This run uses the ASAP7 PDK with modified .lib files. The gates' delay, capacitance and power values were changed, so the results differ from those of the original ASAP7. The other PDK files (.lef, .gds, wire RC) are unchanged.

**config.mk**
```make
export PLATFORM = asap7
export DESIGN_NAME = store_buffer
export DESIGN_NICKNAME = d
export VERILOG_FILES = /design/src/rtl/store_buffer.sv
export SDC_FILE = /design/constraint.sdc
export NUM_CORES = 1
export LEC_CHECK = 0
export ABC_AREA = 1
export ABC_CLOCK_PERIOD_IN_PS = 560
export BC_NLDM_LIB_FILES = /design/modified/asap7sc7p5t_AO_RVT_FF_nldm_211120.lib /design/modified/asap7sc7p5t_INVBUF_RVT_FF_nldm_220122.lib /design/modified/asap7sc7p5t_OA_RVT_FF_nldm_211120.lib /design/modified/asap7sc7p5t_SIMPLE_RVT_FF_nldm_211120.lib /design/modified/asap7sc7p5t_SEQ_RVT_FF_nldm_220123.lib
export BUFFER_PORTS_ARGS = -buffer_cell BUFx4_ASAP7_75t_R
export CORE_MARGIN = 1.5
export CORE_UTILIZATION = 50
export CORNER = BC
export DETAILED_ROUTE_END_ITERATION = 10
export PLACE_DENSITY_LB_ADDON = 0.1
export SLEW_MARGIN = 20
export SYNTH_ARGS = -nofsm -noshare
export SYNTH_HDL_FRONTEND = slang
export SYNTH_SLANG_ARGS = --single-unit
export TNS_END_PERCENT = 30
```
**constraint.sdc**
```tcl
# times in ps, capacitances in fF
create_clock -name clk -period 560 [get_ports clk]
set_input_delay 56 -clock clk [delete_from_list [all_inputs] [get_ports clk]]
set_output_delay 56 -clock clk [all_outputs]
set_load 0.5 [all_outputs]
```
**src/rtl/store_buffer.sv**
```systemverilog
// ---------------------------------------------------------------------------
// store_buffer
//
// Posted-write FIFO sitting between the MEM-stage pipeline register and the
// data memory write port.  Committed stores (word / half / byte) are accepted
// in one cycle and drained to DM one per cycle, strictly in program order.
// A load whose word index matches any still-pending store raises ld_hazard.
//
// Ports
//   clk, reset         clock; synchronous active-high reset
//   st_valid/st_ready  store handshake; st_addr, st_data, st_width, st_pc
//                      describe the store (width 0=word, 1=half, 2=byte;
//                      width 3 is dropped)
//   ld_valid, ld_addr  load in MEM this cycle; ld_hazard = must stall
//   dm_busy            DM write port unavailable, inhibits draining
//   dm_we, dm_addr, dm_wd, dm_width, dm_pc
//                      DM write port, driven from the head entry
//   empty, count       occupancy (registered state only)
// ---------------------------------------------------------------------------
module store_buffer #(
   parameter int DEPTH = 4,
   parameter int AW    = 12
) (
   input  logic                     clk,
   input  logic                     reset,
   input  logic                     st_valid,
   input  logic [31:0]              st_addr,
   input  logic [31:0]              st_data,
   input  logic [1:0]               st_width,
   input  logic [31:0]              st_pc,
   output logic                     st_ready,
   input  logic                     ld_valid,
   input  logic [31:0]              ld_addr,
   output logic                     ld_hazard,
   input  logic                     dm_busy,
   output logic                     dm_we,
   output logic [31:0]              dm_addr,
   output logic [31:0]              dm_wd,
   output logic [1:0]               dm_width,
   output logic [31:0]              dm_pc,
   output logic                     empty,
   output logic [$clog2(DEPTH):0]   count
);

   localparam int PW = $clog2(DEPTH);
   localparam logic [PW:0] FULL = (PW+1)'(DEPTH);

   logic [PW-1:0] wr_ptr_q, wr_ptr_d;
   logic [PW-1:0] rd_ptr_q, rd_ptr_d;
   logic [PW:0]   count_q, count_d;

   logic [31:0]   ent_addr_q  [DEPTH];
   logic [31:0]   ent_addr_d  [DEPTH];
   logic [31:0]   ent_data_q  [DEPTH];
   logic [31:0]   ent_data_d  [DEPTH];
   logic [1:0]    ent_width_q [DEPTH];
   logic [1:0]    ent_width_d [DEPTH];
   logic [31:0]   ent_pc_q    [DEPTH];
   logic [31:0]   ent_pc_d    [DEPTH];

   logic          push;
   logic          pop;
   logic          hit;
   logic [PW-1:0] offset;

   // Only the word-index bits of a load address take part in the compare.
   logic          ld_addr_unused;
   assign ld_addr_unused = ^{ld_addr[31:AW+2], ld_addr[1:0]};

   // -----------------------------------------------------------------------
   // Handshake, drain and outputs
   // -----------------------------------------------------------------------
   always_comb begin
      empty    = (count_q == '0);
      count    = count_q;
      // Readiness looks only at current occupancy: no bypass on a full
      // buffer even when the head drains in the same cycle.
      st_ready = (count_q != FULL);
      push     = st_valid & st_ready & (st_width != 2'd3);
      dm_we    = !empty & !dm_busy;
      pop      = dm_we;

      dm_addr  = '0;
      dm_wd    = '0;
      dm_width = '0;
      dm_pc    = '0;
      if (!empty) begin
         dm_addr  = ent_addr_q[rd_ptr_q];
         dm_wd    = ent_data_q[rd_ptr_q];
         dm_width = ent_width_q[rd_ptr_q];
         dm_pc    = ent_pc_q[rd_ptr_q];
      end
   end

   // -----------------------------------------------------------------------
   // Load hazard: entry i is occupied when its distance from the head
   // (modulo DEPTH) is below the occupancy.  The head still counts while
   // it is being written this cycle.
   // -----------------------------------------------------------------------
   always_comb begin
      hit    = 1'b0;
      offset = '0;
      for (int unsigned i = 0; i < DEPTH; i++) begin
         offset = PW'(i) - rd_ptr_q;
         if (({1'b0, offset} < count_q) &&
             (ent_addr_q[i][AW+1:2] == ld_addr[AW+1:2])) begin
            hit = 1'b1;
         end
      end
      ld_hazard = ld_valid & hit;
   end

   // -----------------------------------------------------------------------
   // Pointer / occupancy next state
   // -----------------------------------------------------------------------
   always_comb begin
      wr_ptr_d = wr_ptr_q;
      rd_ptr_d = rd_ptr_q;
      count_d  = count_q;
      if (push) begin
         wr_ptr_d = wr_ptr_q + 1'b1;
      end
      if (pop) begin
         rd_ptr_d = rd_ptr_q + 1'b1;
      end
      case ({push, pop})
         2'b10:   count_d = count_q + 1'b1;
         2'b01:   count_d = count_q - 1'b1;
         default: count_d = count_q;
      endcase
   end

   // -----------------------------------------------------------------------
   // Entry storage next state
   // -----------------------------------------------------------------------
   always_comb begin
      ent_addr_d  = ent_addr_q;
      ent_data_d  = ent_data_q;
      ent_width_d = ent_width_q;
      ent_pc_d    = ent_pc_q;
      if (push) begin
         ent_addr_d[wr_ptr_q]  = st_addr;
         ent_data_d[wr_ptr_q]  = st_data;
         ent_width_d[wr_ptr_q] = st_width;
         ent_pc_d[wr_ptr_q]    = st_pc;
      end
   end

   always_ff @(posedge clk) begin
      if (reset) begin
         wr_ptr_q <= '0;
         rd_ptr_q <= '0;
         count_q  <= '0;
      end else begin
         wr_ptr_q <= wr_ptr_d;
         rd_ptr_q <= rd_ptr_d;
         count_q  <= count_d;
      end
   end

   // Entry contents need no reset; occupancy alone decides validity.
   always_ff @(posedge clk) begin
      ent_addr_q  <= ent_addr_d;
      ent_data_q  <= ent_data_d;
      ent_width_q <= ent_width_d;
      ent_pc_q    <= ent_pc_d;
   end

endmodule

```
**asap7_excerpts/config.mk**
```make
# Some lines of asap7/config.mk
# The design's config.mk overrides what is set with ?=.
export DONT_USE_CELLS          = *x1p*_ASAP7* *xp*_ASAP7*
export DONT_USE_CELLS          += SDF* ICG*
export IO_PLACER_H             ?= M4
export IO_PLACER_V             ?= M5
export MIN_ROUTING_LAYER       ?= M2
export MIN_CLK_ROUTING_LAYER   ?= M4
export MAX_ROUTING_LAYER       ?= M7
```
**asap7_excerpts/tech.lef**
```lef
# Some lines of asap7/lef/asap7_tech_1x_201209.lef
LAYER M1
  TYPE ROUTING ;
  DIRECTION VERTICAL ;
  PITCH 0.036 ;
  WIDTH 0.018 ;
END M1
LAYER M2
  TYPE ROUTING ;
  DIRECTION HORIZONTAL ;
  WIDTH 0.018 ;
  PITCH 0.045 0.036 ;
END M2
LAYER M3
  TYPE ROUTING ;
  DIRECTION VERTICAL ;
  PITCH 0.036 ;
  WIDTH 0.018 ;
END M3
LAYER M4
  TYPE ROUTING ;
  DIRECTION HORIZONTAL ;
  PITCH 0.048 ;
  WIDTH 0.024 ;
END M4
LAYER M5
  TYPE ROUTING ;
  DIRECTION VERTICAL ;
  PITCH 0.048 ;
  WIDTH 0.024 ;
END M5
LAYER M6
  TYPE ROUTING ;
  DIRECTION HORIZONTAL ;
  PITCH 0.064 ;
  WIDTH 0.032 ;
END M6
LAYER M7
  TYPE ROUTING ;
  DIRECTION VERTICAL ;
  PITCH 0.064 ;
  WIDTH 0.032 ;
  TYPE ROUTING ;
  DIRECTION VERTICAL ;
END M7
# Some lines of asap7/lef/asap7sc7p5t_28_R_1x_220121a.lef
SITE asap7sc7p5t
  CLASS CORE ;
  SIZE 0.054 BY 0.270 ;
END asap7sc7p5t
```
**asap7_excerpts/setRC.tcl**
```tcl
# Some lines of asap7/setRC.tcl
# kohm/um and fF/um, for estimates until the routed wires are extracted.
set_layer_rc -layer M2 -resistance 4.62311E-02 -capacitance 1.84542E-01
set_layer_rc -layer M3 -resistance 3.63251E-02 -capacitance 1.53955E-01
set_layer_rc -layer M4 -resistance 2.03083E-02 -capacitance 1.89434E-01
set_layer_rc -layer M5 -resistance 1.93005E-02 -capacitance 1.71593E-01
set_layer_rc -layer M6 -resistance 1.18619E-02 -capacitance 1.76146E-01
set_layer_rc -layer M7 -resistance 1.25311E-02 -capacitance 1.47030E-01
set_wire_rc -signal -resistance 3.23151E-02 -capacitance 1.73323E-01
set_wire_rc -clock -resistance 5.13971E-02 -capacitance 1.44549E-01
```
**asap7_excerpts/modified/cells.lib**
```liberty
/* Modified .lib (not the original ASAP7 values) */
/* An excerpt, not the whole library; the values are the modified ones that the flow read. It holds,
   for a selection of cell families, the type with the most total area after synthesis (run 1). Some
   cells of the worst setup path after synthesis (run 1) are included. Some of that path's arcs have
   their delay table, with only the index points near the path's slews and loads. Where several
   tables fit an arc's edges, the slowest sets its delay; tables that set no delay on this path are
   left out. Further tables are examples, with their first few index points only. All files have the
   units and conditions of the first. Other cells, attributes and tables are omitted. */
/* /design/modified/asap7sc7p5t_AO_RVT_FF_nldm_211120.lib (modified) */
library (asap7sc7p5t_AO_RVT_FF_nldm_211120) {
  delay_model : table_lookup;
  capacitive_load_unit (1,ff);
  leakage_power_unit : "1pW";
  time_unit : "1ps";
  voltage_unit : "1V";
  nom_voltage : 0.77;
  lu_table_template (delay_template_7x7_x1) {
    variable_1 : input_net_transition;
    variable_2 : total_output_net_capacitance;
  }
  power_lut_template (power_template_7x7_x1) {
    variable_1 : input_transition_time;
    variable_2 : total_output_net_capacitance;
  }
  cell (AO21x1_ASAP7_75t_R) {
    area : 0.08748;
    leakage_power () {
      value : 151.728;
    }
    pin (Y) {
      direction : output;
      function : "(A1 * A2) + (B)";
      max_capacitance : 46.08;
      internal_power () {
        related_pin : "B";
        when : "(!A1 * !A2)";
        rise_power (power_template_7x7_x1) {
          index_1 ("5, 10");
          index_2 ("0.72, 1.44");
          values ( \
            "0.0959135, 0.100426", \
            "0.0913081, 0.0950211" \
          );
        }
      }
    }
    pin (A1) {
      direction : input;
      capacitance : 0.613808;
      rise_capacitance : 0.613808;
      fall_capacitance : 0.605481;
    }
    pin (A2) {
      direction : input;
      capacitance : 0.627831;
      rise_capacitance : 0.627831;
      fall_capacitance : 0.627661;
    }
    pin (B) {
      direction : input;
      capacitance : 0.628118;
      rise_capacitance : 0.62055;
      fall_capacitance : 0.628118;
    }
  }
  cell (AO22x1_ASAP7_75t_R) {
    area : 0.13122;
    pin (Y) {
      direction : output;
      function : "(A1 * A2) + (B1 * B2)";
      max_capacitance : 46.08;
      timing () {
        related_pin : "B1";
        timing_sense : positive_unate;
        timing_type : combinational;
        when : "(!A1 * A2 * B2)";
        cell_fall (delay_template_7x7_x1) {
          index_1 ("10, 20");
          index_2 ("0.72, 1.44");
          values ( \
            "28.5689, 32.0675", \
            "33.2452, 36.7096" \
          );
        }
      }
    }
    pin (A1) {
      direction : input;
      capacitance : 0.41097;
      rise_capacitance : 0.41097;
      fall_capacitance : 0.410738;
    }
    pin (A2) {
      direction : input;
      capacitance : 0.446582;
      rise_capacitance : 0.441099;
      fall_capacitance : 0.446582;
    }
    pin (B1) {
      direction : input;
      capacitance : 0.435091;
      rise_capacitance : 0.435091;
      fall_capacitance : 0.429951;
    }
    pin (B2) {
      direction : input;
      capacitance : 0.461468;
      rise_capacitance : 0.461468;
      fall_capacitance : 0.460896;
    }
  }
}
/* /design/modified/asap7sc7p5t_INVBUF_RVT_FF_nldm_220122.lib (modified) */
library (asap7sc7p5t_INVBUF_RVT_FF_nldm_211120) {
  lu_table_template (delay_template_7x7_x1) {
    variable_1 : input_net_transition;
    variable_2 : total_output_net_capacitance;
  }
  cell (BUFx2_ASAP7_75t_R) {
    area : 0.0729;
    leakage_power () {
      value : 158.301;
    }
    pin (Y) {
      direction : output;
      function : "A";
      max_capacitance : 92.16;
      timing () {
        related_pin : "A";
        timing_sense : positive_unate;
        timing_type : combinational;
        cell_fall (delay_template_7x7_x1) {
          index_1 ("10, 20, 40, 80");
          index_2 ("2.88, 5.76, 11.52, 23.04");
          values ( \
            "22.4186, 27.3407, 36.3626, 53.8782", \
            "26.4932, 31.4188, 40.3858, 57.8919", \
            "32.8423, 37.9358, 47.0206, 64.549", \
            "41.6883, 46.9221, 56.2584, 73.7403" \
          );
        }
      }
    }
    pin (A) {
      direction : input;
      capacitance : 0.761695;
      rise_capacitance : 0.761695;
      fall_capacitance : 0.761252;
    }
  }
  cell (INVx1_ASAP7_75t_R) {
    area : 0.04374;
    leakage_power () {
      value : 40.1179;
    }
    pin (Y) {
      direction : output;
      function : "!A";
      max_capacitance : 46.08;
    }
    pin (A) {
      direction : input;
      capacitance : 0.717902;
      rise_capacitance : 0.717862;
      fall_capacitance : 0.717902;
    }
  }
  cell (INVx2_ASAP7_75t_R) {
    area : 0.05832;
    pin (Y) {
      direction : output;
      function : "!A";
      max_capacitance : 92.16;
      timing () {
        related_pin : "A";
        timing_sense : negative_unate;
        timing_type : combinational;
        cell_rise (delay_template_7x7_x1) {
          index_1 ("20, 40");
          index_2 ("2.88, 5.76, 11.52");
          values ( \
            "18.6964, 26.2926, 38.9584", \
            "24.8188, 35.1258, 50.37" \
          );
        }
      }
    }
    pin (A) {
      direction : input;
      capacitance : 1.38647;
      rise_capacitance : 1.38546;
      fall_capacitance : 1.38647;
    }
  }
}
/* /design/modified/asap7sc7p5t_OA_RVT_FF_nldm_211120.lib (modified) */
library (asap7sc7p5t_OA_RVT_FF_nldm_211120) {
  lu_table_template (delay_template_7x7_x1) {
    variable_1 : input_net_transition;
    variable_2 : total_output_net_capacitance;
  }
  power_lut_template (power_template_7x7_x1) {
    variable_1 : input_transition_time;
    variable_2 : total_output_net_capacitance;
  }
  cell (OA21x2_ASAP7_75t_R) {
    area : 0.10206;
    leakage_power () {
      value : 178.773;
    }
    pin (Y) {
      direction : output;
      function : "(A1 * B) + (A2 * B)";
      max_capacitance : 92.16;
      timing () {
        related_pin : "A1";
        timing_sense : positive_unate;
        timing_type : combinational;
        cell_fall (delay_template_7x7_x1) {
          index_1 ("10, 20, 40");
          index_2 ("1.44, 2.88, 5.76");
          values ( \
            "20.5834, 23.4112, 28.1085", \
            "23.0904, 25.9093, 30.5724", \
            "27.0532, 29.9638, 34.774" \
          );
        }
      }
      internal_power () {
        related_pin : "B";
        when : "(!A1 * A2)";
        rise_power (power_template_7x7_x1) {
          index_1 ("5, 10");
          index_2 ("1.44, 2.88, 5.76");
          values ( \
            "0.168036, 0.175812, 0.184478", \
            "0.16347, 0.17073, 0.179856" \
          );
        }
      }
    }
    pin (A1) {
      direction : input;
      capacitance : 0.618357;
      rise_capacitance : 0.61012;
      fall_capacitance : 0.618357;
    }
    pin (A2) {
      direction : input;
      capacitance : 0.64849;
      rise_capacitance : 0.64849;
      fall_capacitance : 0.648421;
    }
    pin (B) {
      direction : input;
      capacitance : 0.636321;
      rise_capacitance : 0.636321;
      fall_capacitance : 0.629252;
    }
  }
}
/* /design/modified/asap7sc7p5t_SIMPLE_RVT_FF_nldm_211120.lib (modified) */
library (asap7sc7p5t_SIMPLE_RVT_FF_nldm_250407) {
  lu_table_template (delay_template_7x7) {
    variable_1 : input_net_transition;
    variable_2 : total_output_net_capacitance;
  }
  cell (AND3x1_ASAP7_75t_R) {
    area : 0.08748;
    cell_leakage_power : 91.5649;
    leakage_power () {
      value : 91.5649;
    }
    pin (Y) {
      direction : output;
      function : "(A * B * C)";
      max_capacitance : 46.08;
      timing () {
        related_pin : "A";
        timing_sense : positive_unate;
        timing_type : combinational;
        cell_rise (delay_template_7x7) {
          index_1 ("5, 10");
          index_2 ("0.72, 1.44, 2.88");
          values ( \
            "20.3637, 23.6733, 29.3247", \
            "21.9871, 25.2783, 30.9209" \
          );
        }
      }
    }
    pin (A) {
      direction : input;
      capacitance : 0.803586;
      rise_capacitance : 0.802479;
      fall_capacitance : 0.803586;
    }
    pin (B) {
      direction : input;
      capacitance : 0.75331;
      rise_capacitance : 0.75331;
      fall_capacitance : 0.739569;
    }
    pin (C) {
      direction : input;
      capacitance : 0.793863;
      rise_capacitance : 0.793863;
      fall_capacitance : 0.779178;
    }
  }
  cell (NAND2x1_ASAP7_75t_R) {
    area : 0.08748;
    cell_leakage_power : 106.613;
    leakage_power () {
      value : 106.613;
    }
    pin (Y) {
      direction : output;
      function : "(!A) + (!B)";
      max_capacitance : 46.08;
      timing () {
        related_pin : "A";
        timing_sense : negative_unate;
        timing_type : combinational;
        cell_rise (delay_template_7x7) {
          index_1 ("5, 10, 20");
          index_2 ("0.72, 1.44, 2.88");
          values ( \
            "10.7794, 13.5625, 18.9725", \
            "13.0576, 15.8574, 21.3043", \
            "17.0891, 20.4204, 26.082" \
          );
        }
      }
    }
    pin (A) {
      direction : input;
      capacitance : 1.29478;
      rise_capacitance : 1.29478;
      fall_capacitance : 1.25437;
    }
    pin (B) {
      direction : input;
      capacitance : 1.29666;
      rise_capacitance : 1.29473;
      fall_capacitance : 1.29666;
    }
  }
  cell (NOR2x1_ASAP7_75t_R) {
    area : 0.08748;
    cell_leakage_power : 54.5888;
    leakage_power () {
      value : 54.5888;
    }
    pin (Y) {
      direction : output;
      function : "(!A * !B)";
      max_capacitance : 46.08;
      timing () {
        related_pin : "B";
        timing_sense : negative_unate;
        timing_type : combinational;
        cell_fall (delay_template_7x7) {
          index_1 ("40, 80, 160");
          index_2 ("5.76, 11.52, 23.04");
          values ( \
            "42.8311, 63.5704, 103.7", \
            "55.7722, 81.6869, 123.151", \
            "72.6449, 106.984, 159.213" \
          );
        }
      }
    }
    pin (A) {
      direction : input;
      capacitance : 1.44896;
      rise_capacitance : 1.40016;
      fall_capacitance : 1.44896;
    }
    pin (B) {
      direction : input;
      capacitance : 1.46857;
      rise_capacitance : 1.46857;
      fall_capacitance : 1.46597;
    }
  }
  cell (OR4x1_ASAP7_75t_R) {
    area : 0.10206;
    cell_leakage_power : 75.802;
    leakage_power () {
      value : 75.802;
    }
    pin (Y) {
      direction : output;
      function : "(A) + (B) + (C) + (D)";
      max_capacitance : 46.08;
      timing () {
        related_pin : "A";
        timing_sense : positive_unate;
        timing_type : combinational;
        cell_rise (delay_template_7x7) {
          index_1 ("5, 10, 20");
          index_2 ("0.72, 1.44");
          values ( \
            "13.2912, 16.0355", \
            "15.1903, 17.9379", \
            "17.8081, 20.6105" \
          );
        }
      }
    }
    pin (A) {
      direction : input;
      capacitance : 0.702915;
      rise_capacitance : 0.702915;
      fall_capacitance : 0.701257;
    }
    pin (B) {
      direction : input;
      capacitance : 0.6566;
      rise_capacitance : 0.644294;
      fall_capacitance : 0.6566;
    }
    pin (C) {
      direction : input;
      capacitance : 0.655197;
      rise_capacitance : 0.641643;
      fall_capacitance : 0.655197;
    }
    pin (D) {
      direction : input;
      capacitance : 0.674574;
      rise_capacitance : 0.659837;
      fall_capacitance : 0.674574;
    }
  }
  cell (XOR2x2_ASAP7_75t_R) {
    area : 0.16038;
    cell_leakage_power : 288.628;
    leakage_power () {
      value : 288.628;
    }
    pin (Y) {
      direction : output;
      function : "(A * !B) + (!A * B)";
      max_capacitance : 92.16;
      timing () {
        related_pin : "A";
        timing_sense : non_unate;
        timing_type : combinational;
        cell_rise (delay_template_7x7) {
          index_1 ("5, 10");
          index_2 ("1.44, 2.88");
          values ( \
            "29.808, 33.1441", \
            "31.7015, 35.0429" \
          );
        }
      }
    }
    pin (A) {
      direction : input;
      capacitance : 0.91616;
      rise_capacitance : 0.845221;
      fall_capacitance : 0.91616;
    }
    pin (B) {
      direction : input;
      capacitance : 0.995201;
      rise_capacitance : 0.995201;
      fall_capacitance : 0.989184;
    }
  }
}
/* /design/modified/asap7sc7p5t_SEQ_RVT_FF_nldm_220123.lib (modified) */
library (asap7sc7p5t_SEQ_RVT_FF_nldm_220123) {
  lu_table_template (delay_template_7x7) {
    variable_1 : input_net_transition;
    variable_2 : total_output_net_capacitance;
  }
  power_lut_template (passive_power_template_7x1) {
    variable_1 : input_transition_time;
  }
  cell (DFFHQNx1_ASAP7_75t_R) {
    area : 0.2916;
    leakage_power () {
      value : 316.466;
    }
    pin (QN) {
      direction : output;
      function : "IQN";
      max_capacitance : 46.08;
      timing () {
        related_pin : "CLK";
        timing_sense : non_unate;
        timing_type : rising_edge;
        cell_fall (delay_template_7x7) {
          index_1 ("5, 10");
          index_2 ("0.72, 1.44");
          values ( \
            "36.7319, 40.7995", \
            "38.4704, 42.5415" \
          );
        }
      }
    }
    pin (CLK) {
      direction : input;
      capacitance : 0.475029;
      rise_capacitance : 0.470879;
      fall_capacitance : 0.475029;
      internal_power () {
        when : "(!D * !QN)";
        fall_power (passive_power_template_7x1) {
          index_1 ("5, 10");
          values ( \
            "0.452562, 0.448909" \
          );
        }
      }
    }
    pin (D) {
      direction : input;
      capacitance : 0.565429;
      rise_capacitance : 0.565429;
      fall_capacitance : 0.563523;
    }
    ff (IQN,IQNN) {
      clocked_on : "CLK";
      next_state : "!D";
    }
  }
}
```
The following results are with the modified .lib, not the original.
Word-level counts from Yosys, hierarchy flattened
Index checks and enable logic that the tools add are counted.
{"block": "totals", "out_inout_bits": 105, "wordCells": 86, "input_bits": 135, "reg_bits": 399}
{"block": "classes", "reduce_logical": 9, "addsub": 8, "n_mux": 29, "n_lt_le_gt_ge": 7, "eq_ne": 8, "bitwise": 6}
{"op": "bitwise mux 128 bit", "count": 3}
{"op": "2-to-1 mux 32 bit", "count": 10}
{"op": "binary-select mux 32 bit (select 2 bit)", "count": 3}
{"op": "demux 32 bit (select 2 bit)", "count": 1}
{"op": "== test 12 bit", "count": 4}
{"op": "less-than comparator 2 x 3 -> 1 bit", "count": 4}
{"op": "bitwise mux 8 bit", "count": 1}
{"op": "2-to-1 mux 2 bit", "count": 4}
{"op": "greater-or-equal comparator 3 bit (second input constant)", "count": 2}
{"op": "inverter 2 -> 3 bit", "count": 2}
{"op": "one-hot mux 3 bit (2 select lines)", "count": 1}
{"op": "logical AND 1 bit", "count": 5}
{"op": "adder 2 x 1 -> 2 bit (second input constant)", "count": 2}
{"op": "AND 1 bit", "count": 4}
{"op": "binary-select mux 2 bit (select 2 bit)", "count": 1}
{"op": "demux 2 bit (select 2 bit)", "count": 1}
{"op": "2-to-1 mux 1 bit", "count": 4}
{"op": "subtractor 1 x 2 -> 2 bit (first input constant)", "count": 2}
{"op": "subtractor 2 bit (first input constant)", "count": 2}
{"op": "adder 3 x 1 -> 3 bit (second input constant)", "count": 1}
{"op": "zero test 3 bit", "count": 1}
{"op": "less-than comparator 3 x 1 -> 1 bit (second input constant)", "count": 1}
{"op": "!= test 3 bit (second input constant)", "count": 1}
{"op": "subtractor 3 x 1 -> 3 bit (second input constant)", "count": 1}
{"op": "other kinds (5)", "count": 6}

Logic depth before layout (Yosys ltp)
Gate-level depths: netlist (run 1).
{"block": "logic_depth", "depth_word": 8, "ltp_mapped": 10, "depth_no_buf": 8}

Worst setup path after synthesis (run 1)
Ideal clock, no wire load.
{"block": "synth_path", "path_kind": "reg2out", "start": "register rd_ptr_q[1]", "end": "output port dm_addr[26]", "t_required_ps": 504.0, "slack_ps": 230.0, "arrival_time_ps": 274.0, "path_stages_with_launch": 8, "path_buffers": 3, "path_cell_list": "DFFHQNx1 -> BUFx2 -> INVx2 -> NOR2x1 -> BUFx2 -> BUFx2 -> AO22x1 -> OA21x2"}
{"block": "synth_via", "elab_chain_len": 5}
{"element": "start, declared", "line_no": "49", "source": "logic [PW-1:0] rd_ptr_q, rd_ptr_d;"}
{"element": "start signal, assigned", "line_no": "156", "source": "rd_ptr_q <= rd_ptr_d;"}
{"element": "inverter 2 -> 3 bit (not written as such)", "line_no": "88", "source": "dm_addr = ent_addr_q[rd_ptr_q];"}
{"element": "binary-select mux 32 bit (select 2 bit)", "line_no": "88"}
{"element": "2-to-1 mux 32 bit (not written as such) (2 in a row)", "line_no": "88"}
{"element": "2-to-1 mux 32 bit", "line_no": "87", "source": "if (!empty) begin"}
{"element": "end, declared", "line_no": "37", "source": "output logic [31:0] dm_addr,"}
Every way passes these cells. The select of a mux whose other input is x is not followed.

Final worst setup path (run 1)
{"block": "layout_path", "start": "register rd_ptr_q[1]", "end": "output port ld_hazard"}
{"block": "layout_via", "elab_chain_len": 8, "word_cells_on_any_way": 17, "classes_between": "add/sub: 4; order compare: 4; mux: 4; bitwise: 1; reduce/logical: 4"}
{"element": "subtractor 1 x 2 -> 2 bit", "line_no": "104", "source": "offset = PW'(i) - rd_ptr_q;"}
{"element": "less-than comparator 2 x 3 -> 1 bit", "line_no": "105", "source": "if (({1'b0, offset} < count_q) &&"}
{"element": "logical AND 1 bit", "line_no": "105"}
{"element": "2-to-1 mux 1 bit (3 in a row)", "line_no": "105"}
{"element": "2-to-1 mux 1 bit (*)", "line_no": "105"}
{"element": "AND 1 bit (*)", "line_no": "110", "source": "ld_hazard = ld_valid & hit;"}
{"element": "end, declared", "line_no": "34", "source": "output logic ld_hazard,"}
Every way passes the cells marked *; elsewhere a longest branch is shown, timed or not.

Cells and area after synthesis (run 1), for the excerpt's cell types
{"lib_cell": "DFFHQNx1", "count": 399, "total_area_um2": 116.348}
{"lib_cell": "OA21x2", "count": 300, "total_area_um2": 30.618}
{"lib_cell": "AO21x1", "count": 339, "total_area_um2": 29.656}
{"lib_cell": "AO22x1", "count": 98, "total_area_um2": 12.860}
{"lib_cell": "NAND2x1", "count": 147, "total_area_um2": 12.860}
{"lib_cell": "INVx1", "count": 293, "total_area_um2": 12.816}
{"lib_cell": "AND3x1", "count": 146, "total_area_um2": 12.772}
{"lib_cell": "BUFx2", "count": 128, "total_area_um2": 9.331}
{"lib_cell": "XOR2x2", "count": 48, "total_area_um2": 7.698}
{"lib_cell": "NOR2x1", "count": 15, "total_area_um2": 1.312}
{"lib_cell": "OR4x1", "count": 1, "total_area_um2": 0.102}
{"lib_cell": "INVx2", "count": 1, "total_area_um2": 0.058}
{"lib_cell": "other types (16)", "count": 264, "total_area_um2": 26.434}
{"lib_cell": "total", "count": 2179, "total_area_um2": 272.865}

Cell delays on the worst setup path before layout (run 1)
Ideal clock, no wire load.
{"block": "synth_launch", "path_kind": "reg2out", "launch_clock_arrival_ps": 0.0}
{"lib_cell": "DFFHQNx1", "arc": "CLK to QN", "edge_in_out": "rise to fall", "input_slew_ps": 0.0, "fanout": 1, "load_fF": 0.76, "cell_delay_ps": 35.2}
{"lib_cell": "BUFx2", "arc": "A to Y", "edge_in_out": "fall to fall", "input_slew_ps": 15.0, "fanout": 10, "load_fF": 8.51, "cell_delay_ps": 33.7}
{"lib_cell": "INVx2", "arc": "A to Y", "edge_in_out": "fall to rise", "input_slew_ps": 31.2, "fanout": 9, "load_fF": 7.89, "cell_delay_ps": 36.4}
{"lib_cell": "NOR2x1", "arc": "B to Y", "edge_in_out": "rise to fall", "input_slew_ps": 49.0, "fanout": 8, "load_fF": 6.09, "cell_delay_ps": 47.0}
{"lib_cell": "BUFx2", "arc": "A to Y", "edge_in_out": "fall to fall", "input_slew_ps": 59.9, "fanout": 10, "load_fF": 4.96, "cell_delay_ps": 41.0}
{"lib_cell": "BUFx2", "arc": "A to Y", "edge_in_out": "fall to fall", "input_slew_ps": 22.0, "fanout": 10, "load_fF": 4.30, "cell_delay_ps": 29.6}
{"lib_cell": "AO22x1", "arc": "B1 to Y", "edge_in_out": "fall to fall", "input_slew_ps": 18.3, "fanout": 1, "load_fF": 0.62, "cell_delay_ps": 32.0}
{"lib_cell": "OA21x2", "arc": "A1 to Y", "edge_in_out": "fall to fall", "input_slew_ps": 11.5, "fanout": 1, "load_fF": 0.50, "cell_delay_ps": 19.1}
{"block": "synth_path_end", "arrival_time_ps": 274.0, "t_required_ps": 504.0, "slack_ps": 230.0}

The following results are with the modified .lib, not the original.
==> results of run 1 <==
## synth_stat cells (2+ instances only)
library cell / count
NAND2x2: 4
AND2x2: 145
NAND2x1: 147
NOR2x2: 3
DFFHQNx1: 399
OA21x2: 300
NOR2x1: 15
AND3x1: 146
BUFx4f: 7
BUFx2: 128
AO22x1: 98
AO21x1: 339
XOR2x2: 48
OAI22x1: 2
BUFx3: 21
OAI21x1: 8
INVx1: 293
BUFx6f: 6
INVx4: 2
AOI21x1: 60
## routing by layer
layer  GRT usage, %  up-vias  part of all wire (%)  wire length, um
M5             1.96        0                   2.9              192
M1                -     7659                     -                -
M2             26.1    11100                    40             2660
M6                0        0                     0                0
M4             2.45      159                   8.5              569
M7                0        -                     0                0
M3             23.8     1061                    49             3290
## tightest hold or removal path, cell delays in order
cell    delay [ps]
BUFx4           22
AND3x1          16
AO21x1          18
## registers in the layout (all words and copies together) (netlist names)
| name | cells |
|---|---|
| ent_width_q | 8 |
| ent_data_q | 128 |
| ent_pc_q | 128 |
| rd_ptr_q | 2 |
| count | 3 |
| ent_addr_q | 128 |
| wr_ptr_q | 2 |
## stage by stage
| stage | area, sq um | hold WS [ps] | power (mW) | std cells | worst slack, ps |
|---|---|---|---|---|---|
| floorplan | 273 | 51.3 | 1.93 | 2179 | 230 |
| global placement | 291 | 55.1 | 2.17 | 2437 | 133 |
| detailed placement | 291 | 55.1 | 2.18 | 2437 | 129 |
| CTS | 309 | 0.0703 | 2.87 | 2618 | 21.9 |
| global route | 309 | 0.230 | 2.96 | 2619 | 8.07 |
| finish | 309 | 3.05 | 2.86 | 2619 | 25.1 |
## cells in the final DEF, fill, tap and decap left out, types with 2 or more instances in the layout
cell / synthesis / final
BUFx8: 0 / 3
BUFx6f: 6 / 14
NOR2x2: 3 / 4
BUFx12: 0 / 3
AND3x1: 146 / 146
AND2x2: 145 / 145
OA21x2: 300 / 300
AOI21x1: 60 / 60
OAI21x1: 8 / 8
NAND2x2: 4 / 4
BUFx4: 0 / 219
INVx4: 2 / 4
AO21x1: 339 / 339
NAND2x1: 147 / 147
INVx6: 0 / 2
BUFx16f: 0 / 16
BUFx3: 21 / 15
DFFHQNx1: 399 / 396
INVx1: 293 / 292
XOR2x2: 48 / 48
OAI22x1: 2 / 2
BUFx2: 128 / 150
NOR2x1: 15 / 14
AO22x1: 98 / 98
DFFHQNx2: 0 / 2
INVx3: 0 / 5
## what timing repair did
action / CTS / global route
setup buffers: 0 / 0
endpoints found under the hold margin: 325 / 1
endpoints found under the setup margin: 0 / 0
resized for setup: 0 / 0
hold buffers: 149 / 1
## report_power, final
group / total, mW / internal, mW / switching, mW
Sequential: 1.14 / 0.983 / 0.157
Clock: 0.682 / 0.300 / 0.381
Combinational: 1.04 / 0.514 / 0.526
Total: 2.86 / 1.80 / 1.06
## cell type report
| class | instances | area [sq um] |
|---|---|---|
| Fill cell | 2944 | 232 |
| Multi-Input combinational cell | 1321 | 131 |
| Sequential cell | 399 | 116 |
| Timing Repair Buffer | 398 | 36.6 |
| Inverter | 297 | 13.3 |
| Clock buffer | 23 | 6.47 |
| Tap cell | 172 | 5.02 |
| Clock inverter | 9 | 0.875 |
## path summary, 6_finish.rpt
check / startpoint / endpoint / depth (start not counted)
setup / recovery: rd_ptr_q[1] / ld_hazard / 10
hold / removal: st_addr[22] / ent_addr_q[86] / 3
setup reg to reg: count[2] / ent_data_q[24] / 8
hold reg to reg: ent_pc_q[62] / ent_pc_q[62] / 2
## kinds of logic after synthesis
logic type	Yosys count	share of synthesized area [%]
buffers and inverters	459	9.53
and+or+nand+nor	464	15.1
xor gates and xnor gates	49	2.88
DFF	399	42.6
AOI/OAI and AO/OA	808	29.9
==> run metrics, run 1 <==
status=finished, final reports clean; crit path time final=535 ps; root buffer cell=BUFx8; Synth Flop Type=DFFHQNx1; CP max-delay cell=DFFHQNx2; crit-path most repeated cell=NAND2x1; RSZ-0062 raised after global routing=no; Slew Viols, Final=0; global-route wire length before repair=10.2 mm; top cell family by delay on the critical path=buffers and inverters; min-delay worst type=input port to flop; Die Area=around 690 sq um; Sink Count=approximately 400; htree depth=1; routed len/inst=roughly 2.6 um; port bufs=219; Worst Skew=roughly 11 ps; # IOs=240; fin crit share=95.5%; final setup vio count=0; Cell Pwr Density=9250 nW/um^2; critical path data required time=504 ps; Slew headroom=between 20% and 30%; num rows=86; Yosys cell types=28; Inserted Clock Buffers=18; number of global-route vias before repair=18500; critical path peak fanout=44; final hold violation count=0; Placeable Area=542 sq um; Crit path largest cell delay=84 ps; Die X-Extent=26.4 um; top-area cell type share of the netlist area=42.6%; Reg clk slew, reported paths=between 20 and 25 ps; final WL=6.71 mm; clock latency on the worst-skew pair=98 ps; Mapped Area=~270 sq um; Via Count=20000; initial core utilization=50.4%; largest net degree at the start of global routing=102; share of cells above drive strength 1=between 30% and 40%; worst path buffer plus inverter count=4; leading post-synthesis cells by cell area=DFFHQNx1 43%, OA21x2 11%, AO21x1 11%; area grow syn2layout=13.3%; final core utilization=57.1%; setup TNS=0 ps; fmax=1.87 GHz; post-detailed-route via-to-cell ratio=7.64; post-synth top area cell=DFFHQNx1; syn_nets=2314; max-cap violations=0; syn_area_per_cell=between 0.1 and 0.15 sq um; cell count after synthesis=2179; Ys Warns=1; HPWL Detailed=3.82 mm; Leak=354 nW; sequential share of the synthesized area=between 40% and 50%; actual slew at the worst max-slew pin=238 ps; Residual DRC=0; Pre-antenna DRT Iters=4; CP Class=flop to primary output; First DRT Iteration DRCs=364; CTS Buffer Depth=3; Total Routing Usage GR=around 11%; crit path cell chain=INVx3 -> BUFx3 -> NOR2x1 -> NAND2x1 -> AOI21x1 -> NAND2x1 -> OAI22x1 -> OAI21x1 -> INVx1 -> BUFx4; Overflow after GRT=0; Synth async-reset ratio=0%; Antenna Violating Nets Remaining=0; CTS tree=built; synthesized flop and latch total=399; flop-to-flop setup slack=125 ps; Worst EP arrival=between 400 and 500 ps; endpoint type of the worst setup path=primary output; startpoint types=flop; Final nets=roughly 2600; Worst VDD drop=2.98 mV; die height=between 20 and 30 um; GP Congestion=roughly 0.56; # diodes=0
Power figures use the tool's default switching activity.
==> run 2, diff against run 1 <==
--- a/config.mk
+++ b/config.mk
@@ -9,10 +9,13 @@
 export ABC_CLOCK_PERIOD_IN_PS = 560
 export BC_NLDM_LIB_FILES = /design/modified/asap7sc7p5t_AO_RVT_FF_nldm_211120.lib /design/modified/asap7sc7p5t_INVBUF_RVT_FF_nldm_220122.lib /design/modified/asap7sc7p5t_OA_RVT_FF_nldm_211120.lib /design/modified/asap7sc7p5t_SIMPLE_RVT_FF_nldm_211120.lib /design/modified/asap7sc7p5t_SEQ_RVT_FF_nldm_220123.lib
 export BUFFER_PORTS_ARGS = -buffer_cell BUFx4_ASAP7_75t_R
+export CELL_PAD_IN_SITES_DETAIL_PLACEMENT = 1
+export CELL_PAD_IN_SITES_GLOBAL_PLACEMENT = 1
 export CORE_MARGIN = 1.5
 export CORE_UTILIZATION = 50
 export CORNER = BC
 export DETAILED_ROUTE_END_ITERATION = 10
+export GPL_TIMING_DRIVEN = 0
 export PLACE_DENSITY_LB_ADDON = 0.1
 export SLEW_MARGIN = 20
 export SYNTH_ARGS = -nofsm -noshare
The following results are with the modified .lib, not the original.
==> run 2 against run 1 <==
  * Flip-flop and latch count stayed put
  * First-iteration DRC count fell by 28%
  * Register-to-register slack better by 24 ps
  * Global-route usage up 1.7 points
  * Critical endpoint is now dm_wd[22]
  * Non-clock buffer count grew 136
  * Core utilization grew 1.7 points
  * Count of clock-buffer cells in the layout rose by 2
  * Via count rose by 5.0%
==> run metrics, run 2 (same netlist as run 1, synthesis figures left out) <==
most common cell after layout, fill and taps aside=DFFHQNx1; CP Class=flop to primary output; Cell Pwr Density=about 9000 nW/um^2; # Post-CTS Setup Buffers=0; setup TNS=0 ps; max-cap violations=0; Register Area=116 sq um; placed instance area=300 sq um; status=finished, final reports clean; Placeable Area=542 sq um; crit path time final=525 ps; Overflow after GRT=0; Die Area=695 sq um; HPWL Detailed=5.50 mm; fmax=1.90 GHz; Sink Count=399; number of global-route vias before repair=20100; root buffer cell=BUFx8; Antenna Violating Nets Remaining=0; CTS Buffer Depth=3; Final nets=2706; pre-CTS setup slack=approximately 120 ps; Reg clk slew, reported paths=25 ps; # diodes=0; routed len/inst=2.78 um; Top Registers=ent_addr_q x128, ent_data_q x128, ent_pc_q x128; largest net degree at the start of global routing=31; htree depth=1; area grow syn2layout=16.8%; Total Routing Usage GR=about an eighth; Final WS setup=34.7 ps; Worst EP arrival=469 ps; design area=319 sq um; Die X-Extent=26.4 um; global-route wire length before repair=11.4 mm; RSZ-0062 raised after global routing=no; final core utilization=58.8%; fillers=4052; Residual DRC=0; port bufs=~220; critical path data required time=504 ps; most frequent cells in the layout=399 x DFFHQNx1, 339 x AO21x1, 300 x OA21x2; die height=26.4 um; Leak=371 nW; startpoint types=flop; hold slack final=1.77 ps; fin crit share=a little over nine tenths; endpoint type of the worst setup path=primary output; Worst Skew=between 9 and 10 ps; num rows=86; initial core utilization=50.4%; Via Count=21000; critical path peak fanout=10; min-delay worst type=input port to flop; clock latency on the worst-skew pair=just under 100 ps; final hold violation count=0; CTS tree=built; final setup vio count=0; Slew headroom=53.7%; Inserted Clock Buffers=18; final WL=7.67 mm; First DRT Iteration DRCs=261; actual slew at the worst max-slew pin=148 ps; post-detailed-route via-to-cell ratio=7.63; Worst VDD drop=3.07 mV; Pre-antenna DRT Iters=4; share of cells above drive strength 1=41.5%; multi-input logic area=131 sq um; # IOs=240; Slew Viols, Final=0; GP Congestion=0.576
==> run 2: cell count changes in the layout (fill, tap and decap cells not counted), moves of 6 or more <==
cell / delta
BUFx2: +131
BUFx4f: +12
BUFx6f: -8
BUFx3: +6
==> run 2: path summary, 6_finish.rpt <==
| path | start | endpoint | slack (ps) | cells after the start |
|---|---|---|---|---|
| max | rd_ptr_q[1] | dm_wd[22] | 35 | 8 |
| min | st_addr[24] | ent_addr_q[56] | 2 | 3 |
| max reg2reg | count[1] | ent_addr_q[126] | 149 | 9 |
| min reg2reg | ent_data_q[36] | ent_data_q[36] | 56 | 2 |
==> run 2: per-layer routing <==
layer,global-route usage [%],routed length [um]
M7,0,0
M6,0,0
M5,2.18,190
M4,2.57,665
M3,28.4,3900
M2,28.9,2920
==> run 2: layout make-up <==
cell class                 count  area share, %
multi-input combinational   1321           41.0
sequential                   399           36.5
timing repair buffer         372           10.5
inverter                     297           4.13
buffer                       162           4.04
clock buffer                  25           1.93
tap                          172           1.57
clock inverter                 7          0.334
==> run 2: metrics by stage <==
stage	std cells	power [mW]
detailed placement	2570	2.22
global route	2755	2.98
floorplan	2179	1.93
global placement	2570	2.20
finish	2755	2.88
CTS	2753	2.88
==> run 2: report_power, final <==
part | internal, mW | switching (mW) | total, mW
combinational | 0.528 | 0.555 | 1.08
clock | 0.278 | 0.381 | 0.659
sequential | 0.983 | 0.156 | 1.14
==> run 2: critical path, cell delays in order (launching register included) <==
cell	delay, ps
DFFHQNx1	43
BUFx2	37
INVx2	54
NOR2x2	56
BUFx2	50
BUFx2	40
AO22x1	38
OA21x2	21
BUFx4	24
==> run 2: what timing repair did <==
action                                 CTS  global route
endpoints found under the hold margin  336             3
gates resized for setup                  0             1
hold buffers                           151             2
setup endpoints to repair                0            19
==> run 3, diff against run 2 <==
--- a/config.mk
+++ b/config.mk
@@ -5,8 +5,6 @@
 export SDC_FILE = /design/constraint.sdc
 export NUM_CORES = 1
 export LEC_CHECK = 0
-export ABC_AREA = 1
-export ABC_CLOCK_PERIOD_IN_PS = 560
 export BC_NLDM_LIB_FILES = /design/modified/asap7sc7p5t_AO_RVT_FF_nldm_211120.lib /design/modified/asap7sc7p5t_INVBUF_RVT_FF_nldm_220122.lib /design/modified/asap7sc7p5t_OA_RVT_FF_nldm_211120.lib /design/modified/asap7sc7p5t_SIMPLE_RVT_FF_nldm_211120.lib /design/modified/asap7sc7p5t_SEQ_RVT_FF_nldm_220123.lib
 export BUFFER_PORTS_ARGS = -buffer_cell BUFx4_ASAP7_75t_R
 export CELL_PAD_IN_SITES_DETAIL_PLACEMENT = 1
The following results are with the modified .lib, not the original.
==> run 3 against run 2 <==
  * Clock skew shrank 2.1 ps
  * Area after synthesis is 1.2% higher
  * Register-to-register slack improved by 47 ps
  * Count of clock-buffer cells in the layout grew 2
  * Cell area rose by 0.10%
  * First-iteration DRC count is 54% higher
  * Die area up 1.0%
  * Routed wire length fell by 4.3%
  * Sequential share of layout area is essentially flat
  * Non-clock buffer count shrank 36
  * Total power grew 32%
==> run metrics, run 3 <==
post_cts resized=0; # IOs=240; final setup vio count=0; Inserted Clock Buffers=18; routed len/inst=2.73 um; Register-to-Register Path Depth=8; Synth Flop Type=DFFHQNx1; sequential share of the synthesized area=42.2%; wire length on M2=2.82 mm; Hold Buf Count CTS=between 100 and 150; Slew headroom=between 40% and 50%; fmax=2.09 GHz; fin crit share=a little under nine tenths; HPWL Detailed=5.22 mm; M3 Wirelength=3.68 mm; simple logic cell fraction of the synthesized area=between 10% and 20%; cell with the most instances after synthesis=DFFHQNx1; Placeable Area=around 540 sq um; flop-to-flop setup slack=196 ps; share of cells above drive strength 1=a little under two fifths; RSZ-0062 raised after global routing=no; post-synthesis compound-gate area fraction=roughly 25%; Worst VDD drop=around 3.4 mV; largest family of logic cells by synthesized area=compound AO/OA/AOI/OAI gates; root buffer cell=BUFx8; Pre-antenna DRT Iters=4; Total Routing Usage GR=between 10% and 20%; Sink Count=399; Overflow after GRT=0; final hold violation count=0; setup TNS=0 ps; Slew Viols, Final=0; syn_nets=2287; number of global-route vias before repair=19400; actual slew at the worst max-slew pin=160 ps; startpoint types=flop; Die X-Extent=between 20 and 30 um; Worst Skew=a little under 8 ps; critical path peak fanout=10; largest net degree at the start of global routing=31; syn_area_per_cell=0.128 sq um; Commonest cells post-synth=399 x DFFHQNx1, 393 x NOR2x1, 326 x AO21x1; # Post-CTS Setup Buffers=0; Synth async-reset ratio=0%; htree depth=1; critical path data required time=504 ps; die height=approximately 26 um; Ys Warns=1; DR WL M4=644 um; Via Count=roughly 20000; Cell Pwr Density=11900 nW/um^2; status=finished, final reports clean; global-route wire length before repair=10.9 mm; Leak=approximately 360 nW; clock latency on the worst-skew pair=96 ps; Top Registers=ent_addr_q x128, ent_data_q x128, ent_pc_q x128; Yosys cell types=32; Worst EP arrival=421 ps; CTS Buffer Depth=3; GP Congestion=0.560; total power draw=3.81 mW; First DRT Iteration DRCs=403; Mapped Area=~280 sq um; hold path cells=3; synthesized flop and latch total=399; fillers=around 3900; max-cap violations=0; most frequent cells in the layout=399 x DFFHQNx1, 393 x NOR2x1, 326 x AO21x1; top-area cell type share of the netlist area=42.2%; area grow syn2layout=15.6%; adder-cell share of the synthesized area=0.0951%; CTS tree=built; min-delay worst type=input port to flop; initial core utilization=50.7%; Residual DRC=0; num rows=86; post-synthesis xor/xnor area fraction=3.02%; port bufs=219; Antenna Violating Nets Remaining=0; # diodes=0; CP Class=flop to primary output; post-synth top area cell=DFFHQNx1; cell count after synthesis=around 2200; Final nets=2640; leading post-synthesis cells by cell area=DFFHQNx1 42%, NOR2x1 12%, AO21x1 10%; top sig layer=M5; crit path time final=roughly 480 ps; final WL=7.34 mm; Reg clk slew, reported paths=23 ps; Die Area=702 sq um; most common cell after layout, fill and taps aside=DFFHQNx1; post-detailed-route via-to-cell ratio=about 7.5; endpoint type of the worst setup path=primary output
[run 3: cell types whose count changed after synthesis, sizes merged, moves of 4 or more]
cell | before | now
NOR2 | 18 | 393
OA211 | 0 | 199
OA21 | 300 | 104
AND2 | 146 | 4
AND3 | 146 | 9
AO22 | 98 | 0
INV | 297 | 207
AOI21 | 60 | 1
AO21 | 339 | 394
NAND2 | 151 | 200
AND4 | 0 | 8
OAI21 | 8 | 1
AND5 | 0 | 4
[run 3: critical path: stages, from the launching register on]
cell,delay (ps)
DFFHQNx1,48
BUFx6f,26
AND2x4,23
NAND2x1,72
BUFx2,60
BUFx2,42
OA21x2,25
BUFx4,23
[run 3: per-layer routing]
| metal | vias up | track usage, % |
|---|---|---|
| M1 | 7755 | - |
| M2 | 11300 | 27.7 |
| M3 | 1037 | 26.6 |
| M4 | 173 | 2.54 |
| M5 | 0 | 2.16 |
| M6 | 0 | 0 |
| M7 | - | 0 |
[run 3: final timing paths]
| kind | startpoint | endpoint |
|---|---|---|
| min | st_pc[11] | ent_pc_q[107] |
| min reg2reg | ent_pc_q[95] | ent_pc_q[95] |
| max | count[1] | dm_wd[23] |
| max reg2reg | count[2] | ent_addr_q[91] |
[run 3: area by class of cell]
class	count	area (sq um)	share of cell area, %
inverter	207	9.13	2.86
tap	172	5.02	1.57
buffer	165	16.9	5.30
sequential	399	116	36.5
timing repair buffer	333	30.7	9.61
clock buffer	27	7.06	2.21
multi-input combinational	1381	134	41.9
clock inverter	4	0.233	0.0731
[run 3: cell families after synthesis]
kind of cell	Yosys count
flops	399
xor+xnor	52
fa+ha+maj	2
compound gates	703
buf+inv	372
simple gates	624
[run 3: stage by stage]
stage          cells  instance area, sq um  hold slack, ps  utilization, %  setup WS, ps
2_1_floorplan   2152                   276            51.3               -           248
3_3_place_gp    2543                   303            68.1            55.7           187
3_5_place_dp    2543                   303            68.0            55.7           187
4_1_cts         2688                   319           0.239            58.6          80.9
5_1_grt         2688                   319           0.812            58.6          72.1
6_report        2688                   319            3.63            58.6          82.6
[run 3: power by group]
part | switching, mW | internal [mW] | leakage [nW]
registers | 0.397 | 1.09 | 125
clock network | 0.363 | 0.318 | 12.8
logic | 0.760 | 0.876 | 224
total | 1.52 | 2.29 | 362
